**src/rtl/uart_pkg.sv**
```systemverilog
// Shared types and constants for the 8N1 UART transceiver.
// Both the TX path and the RX path use them.
package uart_pkg;

  localparam int DATA_BITS = 8;

  typedef enum logic [1:0] {
    TX_IDLE,
    TX_START,
    TX_DATA,
    TX_STOP
  } tx_state_t;

  typedef enum logic [2:0] {
    RX_IDLE,
    RX_START,
    RX_DATA,
    RX_STOP,
    RX_WAIT_HIGH
  } rx_state_t;

  // Clocks per RX sample tick, rounded to the nearest integer.
  function automatic int uart_div(input int clk_freq, input int baud, input int oversample);
    return (clk_freq + baud * oversample / 2) / (baud * oversample);
  endfunction

endpackage

```
**src/rtl/uart_rx_path.sv**
```systemverilog
// UART receive path: rxd synchroniser, oversampling tick counter, RX FSM,
// and the valid/ready delivery stage with framing-error and overrun pulses.
module uart_rx_path
  import uart_pkg::*;
#(
  parameter int DIV        = 27,
  parameter int OVERSAMPLE = 16
) (
  input  logic                 clk,
  input  logic                 rst,
  input  logic                 rxd,
  output logic [DATA_BITS-1:0] rx_data,
  output logic                 rx_valid,
  input  logic                 rx_ready,
  output logic                 rx_frame_err,
  output logic                 rx_overrun
);

  localparam int TICK_W = (DIV > 1) ? $clog2(DIV) : 1;
  localparam int SAMP_W = $clog2(OVERSAMPLE);
  localparam int BIT_W  = $clog2(DATA_BITS);

  rx_state_t            state;
  logic [1:0]           sync;
  logic [TICK_W-1:0]    tick_cnt;
  logic [SAMP_W-1:0]    samp_idx;
  logic [BIT_W-1:0]     bit_idx;
  logic [DATA_BITS-1:0] shift;

  logic rxd_s;
  logic tick;
  logic mid_sample;
  logic byte_done;
  logic consume;

  assign rxd_s      = sync[1];
  assign tick       = tick_cnt == TICK_W'(DIV - 1);
  assign mid_sample = tick && (samp_idx == SAMP_W'(OVERSAMPLE / 2 - 1));
  assign byte_done  = (state == RX_STOP) && mid_sample && rxd_s;
  assign consume    = rx_valid && rx_ready;

  // NOTE: every register here uses <= so all reads in this block see the
  // pre-edge value; a blocking assignment would let later statements see
  // the new value and silently reorder the pipeline.
  always_ff @(posedge clk) begin
    if (rst) begin
      sync         <= 2'b11;  // idle line level, so release never fakes a start bit
      state        <= RX_IDLE;
      tick_cnt     <= '0;
      samp_idx     <= '0;
      bit_idx      <= '0;
      shift        <= '0;
      rx_data      <= '0;
      rx_valid     <= 1'b0;
      rx_frame_err <= 1'b0;
      rx_overrun   <= 1'b0;
    end else begin
      sync         <= {sync[0], rxd};
      rx_frame_err <= 1'b0;
      rx_overrun   <= 1'b0;

      if (state != RX_IDLE) begin
        tick_cnt <= tick ? '0 : tick_cnt + 1'b1;
        if (tick) samp_idx <= (samp_idx == SAMP_W'(OVERSAMPLE - 1)) ? '0 : samp_idx + 1'b1;
      end

      case (state)
        RX_IDLE: begin
          if (!rxd_s) begin
            state    <= RX_START;
            tick_cnt <= '0;
            samp_idx <= '0;
          end
        end
        RX_START: begin
          if (mid_sample) begin
            state   <= rxd_s ? RX_IDLE : RX_DATA;
            bit_idx <= '0;
          end
        end
        RX_DATA: begin
          if (mid_sample) begin
            shift   <= {rxd_s, shift[DATA_BITS-1:1]};
            bit_idx <= bit_idx + 1'b1;
            if (bit_idx == BIT_W'(DATA_BITS - 1)) state <= RX_STOP;
          end
        end
        RX_STOP: begin
          // Leave at mid-stop so a slightly fast far end never loses a start bit.
          if (mid_sample) begin
            if (rxd_s) begin
              state <= RX_IDLE;
            end else begin
              rx_frame_err <= 1'b1;
              state        <= RX_WAIT_HIGH;
            end
          end
        end
        RX_WAIT_HIGH: begin
          if (rxd_s) state <= RX_IDLE;
        end
        default: state <= RX_IDLE;
      endcase

      if (byte_done) begin
        if (!rx_valid || consume) begin
          rx_data  <= shift;
          rx_valid <= 1'b1;
        end else begin
          rx_overrun <= 1'b1;
        end
      end else if (consume) begin
        rx_valid <= 1'b0;
      end
    end
  end

endmodule

```
**src/rtl/uart_transceiver.sv**
```systemverilog
// 8N1 UART endpoint: inline bit-timed transmitter plus the uart_rx_path
// receiver, both self-timed from clk.
module uart_transceiver
  import uart_pkg::*;
#(
  parameter int CLK_FREQ   = 50_000_000,
  parameter int BAUD       = 115200,
  parameter int OVERSAMPLE = 16
) (
  input  logic                 clk,
  input  logic                 rst,
  input  logic                 rxd,
  output logic                 txd,
  input  logic [DATA_BITS-1:0] tx_data,
  input  logic                 tx_valid,
  output logic                 tx_ready,
  output logic [DATA_BITS-1:0] rx_data,
  output logic                 rx_valid,
  input  logic                 rx_ready,
  output logic                 rx_frame_err,
  output logic                 rx_overrun
);

  localparam int DIV        = uart_div(CLK_FREQ, BAUD, OVERSAMPLE);
  localparam int BIT_CYCLES = DIV * OVERSAMPLE;
  localparam int CNT_W      = $clog2(BIT_CYCLES);
  localparam int BIT_W      = $clog2(DATA_BITS);

  tx_state_t            tx_state;
  logic [CNT_W-1:0]     tx_cnt;
  logic [BIT_W-1:0]     tx_bit;
  logic [DATA_BITS-1:0] tx_shift;
  logic                 bit_end;

  assign bit_end = tx_cnt == CNT_W'(BIT_CYCLES - 1);

  always_ff @(posedge clk) begin
    if (rst) begin
      tx_state <= TX_IDLE;
      txd      <= 1'b1;
      tx_ready <= 1'b0;
      tx_cnt   <= '0;
      tx_bit   <= '0;
      tx_shift <= '0;
    end else begin
      if (tx_state != TX_IDLE) tx_cnt <= bit_end ? '0 : tx_cnt + 1'b1;

      case (tx_state)
        TX_IDLE: begin
          txd    <= 1'b1;
          tx_cnt <= '0;
          tx_bit <= '0;
          if (tx_valid && tx_ready) begin
            tx_shift <= tx_data;
            txd      <= 1'b0;
            tx_ready <= 1'b0;
            tx_state <= TX_START;
          end else begin
            tx_ready <= 1'b1;
          end
        end
        TX_START: begin
          if (bit_end) begin
            txd      <= tx_shift[0];
            tx_shift <= tx_shift >> 1;
            tx_state <= TX_DATA;
          end
        end
        TX_DATA: begin
          if (bit_end) begin
            if (tx_bit == BIT_W'(DATA_BITS - 1)) begin
              txd      <= 1'b1;
              tx_state <= TX_STOP;
            end else begin
              txd      <= tx_shift[0];
              tx_shift <= tx_shift >> 1;
              tx_bit   <= tx_bit + 1'b1;
            end
          end
        end
        TX_STOP: begin
          if (bit_end) begin
            tx_ready <= 1'b1;
            tx_state <= TX_IDLE;
          end
        end
        default: tx_state <= TX_IDLE;
      endcase
    end
  end

  uart_rx_path #(
    .DIV        (DIV),
    .OVERSAMPLE (OVERSAMPLE)
  ) u_rx_path (
    .clk          (clk),
    .rst          (rst),
    .rxd          (rxd),
    .rx_data      (rx_data),
    .rx_valid     (rx_valid),
    .rx_ready     (rx_ready),
    .rx_frame_err (rx_frame_err),
    .rx_overrun   (rx_overrun)
  );

endmodule
```
**config.mk**
```make
export PLATFORM = ihp-sg13g2
export DESIGN_NAME = uart_transceiver
export DESIGN_NICKNAME = d
export VERILOG_FILES = /design/src/rtl/uart_pkg.sv /design/src/rtl/uart_rx_path.sv /design/src/rtl/uart_transceiver.sv
export SDC_FILE = /design/constraint.sdc
export NUM_CORES = 1
export LEC_CHECK = 0
export BUFFER_PORTS_ARGS = -buffer_cell sg13g2_buf_2
export CORE_AREA = 18 18 135 166
export DETAILED_ROUTE_END_ITERATION = 6
export DIE_AREA = 0 0 153 184
export PLACE_DENSITY_LB_ADDON = 0.08
export SETUP_SLACK_MARGIN = 0.1
export SYNTH_ARGS = -nofsm -noshare
export SYNTH_HDL_FRONTEND = slang
export SYNTH_SLANG_ARGS = --single-unit
```
**constraint.sdc**
```tcl
create_clock -name clk -period 1.75 [get_ports clk]
set_input_delay 0.2625 -clock clk [delete_from_list [all_inputs] [get_ports clk]]
set_output_delay 0.2625 -clock clk [all_outputs]
set_load 0.005 [all_outputs]
```
==> run metrics, run 1 <==
Fin Hold WS 0.135 ns; LEAKAGE 636 nW; CTS tree built; number of global-route vias before repair 2644; top post-synthesis cells by count dfrbpq_1 (60), nand2_1 (38), a21oi_1 (36), nand2b_1 (25), nor2_1 (24); Worst VDD drop 14.0 mV; Critical Path AT 1.51 ns; Gate Count Post-Synth 347; crit path time final 1.34 ns; CTS root buf buf_8; I/O pin cnt 26; CTS Buf Count 17; synth unique cells 36; buffer count from post-CTS setup fixing 0; diode count 0; port bufs 25; r2r startpoint tx_cnt[1]; cell area after synthesis 5800 µm²; vias per cell 5.41; share of layout cells above drive strength 1 0.154; synth top area cells dfrbpq_1 (51%), a21oi_1 (5.6%), nand2_1 (4.8%); Crit path largest cell delay 0.26 ns; Setup WS post-layout 0.413 ns; CP Data Required Time 1.92 ns; layout net count 465; final worst path period share 0.764; Pre-antenna DRT Iters 4; CP most frequent cell mux2_1; setup TNS 0 ns; R2R Path End tx_shift[3]; Max Clock Freq 748 MHz; crit path cell chain and4_1 -> and4_2 -> a21oi_2 -> mux2_1 -> mux2_1; # clock sinks 60; Final setup viols 0; top-area cell type share of the netlist area 0.507; worst min-delay path class in -> reg; Global Route Usage Sum 0.0479; FF-to-FF path depth 5; failing checks fanout limit; GP Congestion 0.489; first-pass GRT wire length 15.3 mm; Yosys top cell by area dfrbpq_1; Remaining DRCs 0; deepest clock path buffer count 2; H-tree lvl count 4; Setup crit start tx_cnt[1]; most frequent cell after synthesis dfrbpq_1; cell area after layout 7150 µm²; post-route ant nets 0; Mean Syn Cell Area 16.7 µm²; DRT Metal2 WL 5.05 mm; Max Cap Viol 0; Design Power 3.88 mW; R2R setup slack 0.41 ns; post-cts sizing count 0; Final Hold Violating Endpoints 0; Die Wd 153 µm; Layout fillers 1033; Cell Pwr Density 543 nW/µm²; sequential element share of the synthesized area 0.507; grt total ovfl 0; row count 38; HPWL after DPL 6.51 mm; Post-synth top flop dfrbpq_1; DP Worst Slack 0.414 ns; Final Skew 0.00377 ns; initial antenna violation count 0; vias after detailed routing 2457; Detailed Route Iter0 Violations 78; Pins Over Slew Limit 0; area grow syn2layout 23.4%; path type of the worst setup path reg -> reg; CTS Hold Bufs 0; initial core utilization 0.346; CP endpoint kind flop; DIE AREA 28200 µm²; Crit-path slowest cell and4_2; Metal3 wire len 3.65 mm; Startpoint Class flop; drt total wl 8.75 mm; routed wl Metal4 52 µm; Max-Slew Margin vs Limit 0.892; Synth Register Bits 60; CORE AREA 16800 µm²; Least-Margin Pin Slew 0.271 ns; Die Y 184 µm; RSZ-0062 raised after global routing no; number of tap instances 0; Crit Path Max Fanout 8; Wirelength per Cell 19.3 µm; largest net degree at the start of global routing 17; Clk pin slew, worst setup/hold paths 0.03 ns; Synthesis Warnings 1; CP Capture Point tx_shift[3]; max-fanout violation count 1; status finished with violations; worst skew pair latency 0.29 ns; Placed Area 6380 µm²
[state kept, by name, indices dropped and copies added, names as in the netlist]
register,cells
tx_cnt,9
tx_shift,8
u_rx_path.rx_data,8
u_rx_path.shift,8
u_rx_path.tick_cnt,5
u_rx_path.samp_idx,4
tx_bit,3
u_rx_path.bit_idx,3
u_rx_path.state,3
tx_state,2
u_rx_path.sync,2
tx_ready,1
txd,1
u_rx_path.rx_frame_err,1
u_rx_path.rx_overrun,1
u_rx_path.rx_valid,1
[cell usage in the layout, fill, tap and decap left out, types with 10 or more instances in the layout]
cell type / n
a21oi_1: 36
a21oi_2: 10
buf_1: 20
buf_16: 16
buf_2: 26
dfrbpq_1: 60
inv_1: 15
mux2_1: 11
nand2_1: 38
nand2_2: 10
nand2b_1: 25
nor2_1: 24
nor2b_1: 15
nor3_1: 11
o21ai_1: 10
tiehi: 60
[cells by family (layout without fill, tap and decap cells)]
kind of cell,Yosys count,in the layout,share of synthesized area
AOI/OAI and AO/OA,66,66,0.117
xor gates and xnor gates,10,10,0.0250
buffers and inverters,30,78,0.0495
DFF,60,60,0.507
muxes,11,11,0.0344
other,1,60,0.00125
and+or+nand+nor,169,169,0.266
[power by group]
| group | internal, mW | switching, mW |
|---|---|---|
| clock network | 1.37 | 0.503 |
| registers | 1.88 | 0.0109 |
| logic | 0.0513 | 0.0665 |
| total | 3.30 | 0.580 |
[area by class of cell]
| cell class | instances | area (µm²) | share of cell area |
|---|---|---|---|
| flip-flops and latches | 60 | 2940 | 0.411 |
| multi-input cells | 256 | 2560 | 0.358 |
| clock buffers | 17 | 749 | 0.105 |
| tie cells | 60 | 435 | 0.0609 |
| repair buffers | 46 | 381 | 0.0533 |
| inverters | 11 | 59.9 | 0.00838 |
| clock inverters | 4 | 21.8 | 0.00305 |
[critical path: cells and delay by family, from the launching register on]
kind | cells | cell delay, ns
AO/OA/AOI/OAI | 1 | 0.07
flip-flops | 1 | 0.22
multiplexers | 2 | 0.43
AND/OR/NAND/NOR | 2 | 0.50
[worst min-delay path by stage]
stage                 startpoint  slack (ns)  cells after the start                 to
6_report                     rxd        0.13                      2  u_rx_path.sync[0]
5_1_grt                      rxd        0.11                      2  u_rx_path.sync[0]
4_1_cts                      rxd        0.11                      2  u_rx_path.sync[0]
3_5_place_dp   u_rx_path.sync[0]        0.28                      1  u_rx_path.sync[1]
3_3_place_gp   u_rx_path.sync[0]        0.28                      1  u_rx_path.sync[1]
2_1_floorplan  u_rx_path.sync[0]        0.27                      1  u_rx_path.sync[1]
[metrics by stage]
stage | util | cells
final | 0.427 | 454
after global routing | 0.427 | 454
after CTS | 0.427 | 454
after detailed placement | 0.381 | 433
after global placement | 0.381 | 433
after floorplan | - | 406
[layer usage]
metal   track usage  part of all wire
Metal5            0                 0
Metal4            0            0.0059
Metal3       0.0715              0.42
Metal2        0.127              0.58
Note: power is estimated with default switching activity, not from simulation.
==> run 2: changes to the inputs <==
- ABC_AREA: default -> 1
- CORE_AREA: 18 18 135 166 -> 18 18 132 163
- DIE_AREA: 0 0 153 184 -> 0 0 150 181
- clock period: 1.75 -> 1.4 ns (I/O delays scaled with it)
==> run 2 against run 1 <==
Against the previous run: the flow still finishes with violations (fanout limit); die area is 3.6% lower; via count down 4.5%; synthesized area is 5.0% lower; critical path type unchanged; critical endpoint is now tx_bit[1].
==> run metrics, run 2 <==
status finished with violations; failing checks fanout limit; vias after detailed routing 2346; first-pass GRT wire length 13.9 mm; Final Hold Violating Endpoints 0; Final setup viols 0; Crit path largest cell delay 0.20 ns; max FFs per register 9; CTS Hold Bufs 0; H-tree lvl count 4; Post-synth top flop dfrbpq_1; # clock sinks 60; Pre-antenna DRT Iters 6; initial antenna violation count 0; Metal2 Track Usage GR 0.117; Die Y 181 µm; Synth Register Bits 60; Startpoint Class flop; Yosys top cell by area dfrbpq_1; Clk pin slew, worst setup/hold paths 0.03 ns; area grow syn2layout 26.8%; crit path time final 1.15 ns; CTS root buf buf_8; Final Skew 0.0118 ns; CP Data Required Time 1.57 ns; drt total wl 8.28 mm; CP most frequent cell nand2_2; layout net count 491; number of global-route vias before repair 2411; sequential element share of the synthesized area 0.534; Crit Path Max Fanout 8; Gate Count Post-Synth 360; Max-Slew Margin vs Limit 0.902; Detailed Route Iter0 Violations 117; final cell count without fillers 480; I/O pin cnt 26; top-area cell type share of the netlist area 0.534; Worst VDD drop 7.79 mV; placed insts 451; LEAKAGE 614 nW; top post-synthesis cells by count dfrbpq_1 (60), nor2_1 (58), nand2_1 (49), inv_1 (38), a21oi_1 (34); Global Route Usage Sum 0.0463; RSZ-0062 raised after global routing no; Critical Path AT 1.33 ns; commonest cells after routing, fill and taps aside tiehi (60), dfrbpq_1 (59), nor2_1 (58); path type of the worst setup path reg -> reg; synth unique cells 27; post-route ant nets 0; grt total ovfl 0; worst skew pair latency 0.30 ns; GP Congestion 0.463; Remaining DRCs 0; most frequent cell after synthesis dfrbpq_1; Mean Syn Cell Area 15.3 µm²; Largest Register tx_cnt; largest net degree at the start of global routing 17; gr busiest metal Metal2; share of layout cells above drive strength 1 0.152; synth top area cells dfrbpq_1 (53%), nor2_1 (7.6%), nand2_1 (6.5%); setup TNS 0 ns; HPWL after DPL 6.26 mm; CTS tree built; final worst path period share 0.823; port bufs 25; max-fanout violation count 1; CTS Buf Count 17; initial core utilization 0.337; Metal3 GRT Util 0.0722; deepest clock path buffer count 2; vias per cell 4.89; diode count 0; row count 38; Pins Over Slew Limit 0; CORE AREA 16300 µm²; Least-Margin Pin Slew 0.245 ns; grt Metal4 use 0; Crit-path slowest cell dfrbpq_1; number of tap instances 0; crit path cell chain nand2_2 -> nor3_2 -> nand2_2 -> nand2_2 -> buf_1 -> nand2_1 -> nor2b_1 -> nor2_1 -> nor2_1; DIE AREA 27200 µm²; Max Clock Freq 868 MHz; CP endpoint kind flop; Wirelength per Cell 17.2 µm; cell area after synthesis 5510 µm²; most common cell after layout, fill and taps aside tiehi; Die Wd 150 µm; Max Cap Viol 0; Synthesis Warnings 1; worst min-delay path class in -> reg; Cell Pwr Density 820 nW/µm²
## run 2: cell types whose count changed in the layout (fill, tap and decap cells not counted), sizes merged, moves of 6 or more
cell    previous run  this run
nor2              24        60
inv               15        45
a21oi             46        34
mux2              11         0
nand2             48        58
nand2b            27        17
o21ai             10        20
and2               8         0
a22oi              7         0
nor3              13        20
xnor2              7         0
nand4              7         1
nor2b             16        22
or2                6         0
## run 2: final timing paths
kind,end,slack [ns],from,cells past startpoint
worst max-delay path,tx_bit[1],0.25,tx_cnt[0],9
worst min-delay path,u_rx_path.sync[0],0.07,rxd,2
worst max register to register,tx_bit[1],0.25,tx_cnt[0],9
worst min register to register,u_rx_path.sync[1],0.27,u_rx_path.sync[0],1
## run 2: kinds of logic (layout without fill, tap and decap cells)
kind of cell | after synthesis | in the layout | share of synthesized area
DFF | 60 | 60 | 0.534
AOI/OAI and AO/OA | 55 | 55 | 0.0916
other | 1 | 60 | 0.00132
buffers and inverters | 50 | 111 | 0.0692
and+or+nand+nor | 194 | 194 | 0.304
## run 2: through the flow
step            util  power, mW  worst slack, ns  hold slack, ns  cell area (µm²)
2_1_floorplan      -       3.22            0.369           0.253             5930
6_report       0.427       5.73            0.248          0.0737             6980
3_5_place_dp   0.375       3.40            0.179           0.262             6130
4_1_cts        0.423       5.79            0.170          0.0728             6910
3_3_place_gp   0.375       3.40            0.220           0.260             6130
5_1_grt        0.427       6.00            0.110          0.0394             6980
## run 2: cell type report
cell class,count,area [µm²]
Clock inverter,4,21.8
Sequential cell,60,2940
Fill cell,1051,9360
Timing Repair Buffer,49,412
Clock buffer,17,749
Multi-Input combinational cell,249,2190
Inverter,41,236
Tie cell,60,435
## run 2: layer usage
| layer | share of wire | wire length, µm |
|---|---|---|
| Metal2 | 0.57 | 4750 |
| Metal3 | 0.42 | 3490 |
| Metal4 | 0.0046 | 38 |
| Metal5 | 0 | 0 |
## run 2: repair_timing
action / 4_1_cts / 5_1_grt
setup buffers: 0 / 8
gates resized for setup: 0 / 5
setup endpoints to repair: 0 / 14
## run 2: power by group
part           switching [mW]  internal (mW)  total [mW]
clock                   0.635           1.71        2.35
combinational           0.484          0.304       0.788
sequential             0.0590           2.53        2.59
total                    1.18           4.55        5.73
## run 2: worst max-delay path: cells and delay by family, from the launching register on
kind | cells | cell delay (ns)
buffers and inverters | 1 | 0.15
AND/OR/NAND/NOR | 8 | 0.69
flip-flops | 1 | 0.20
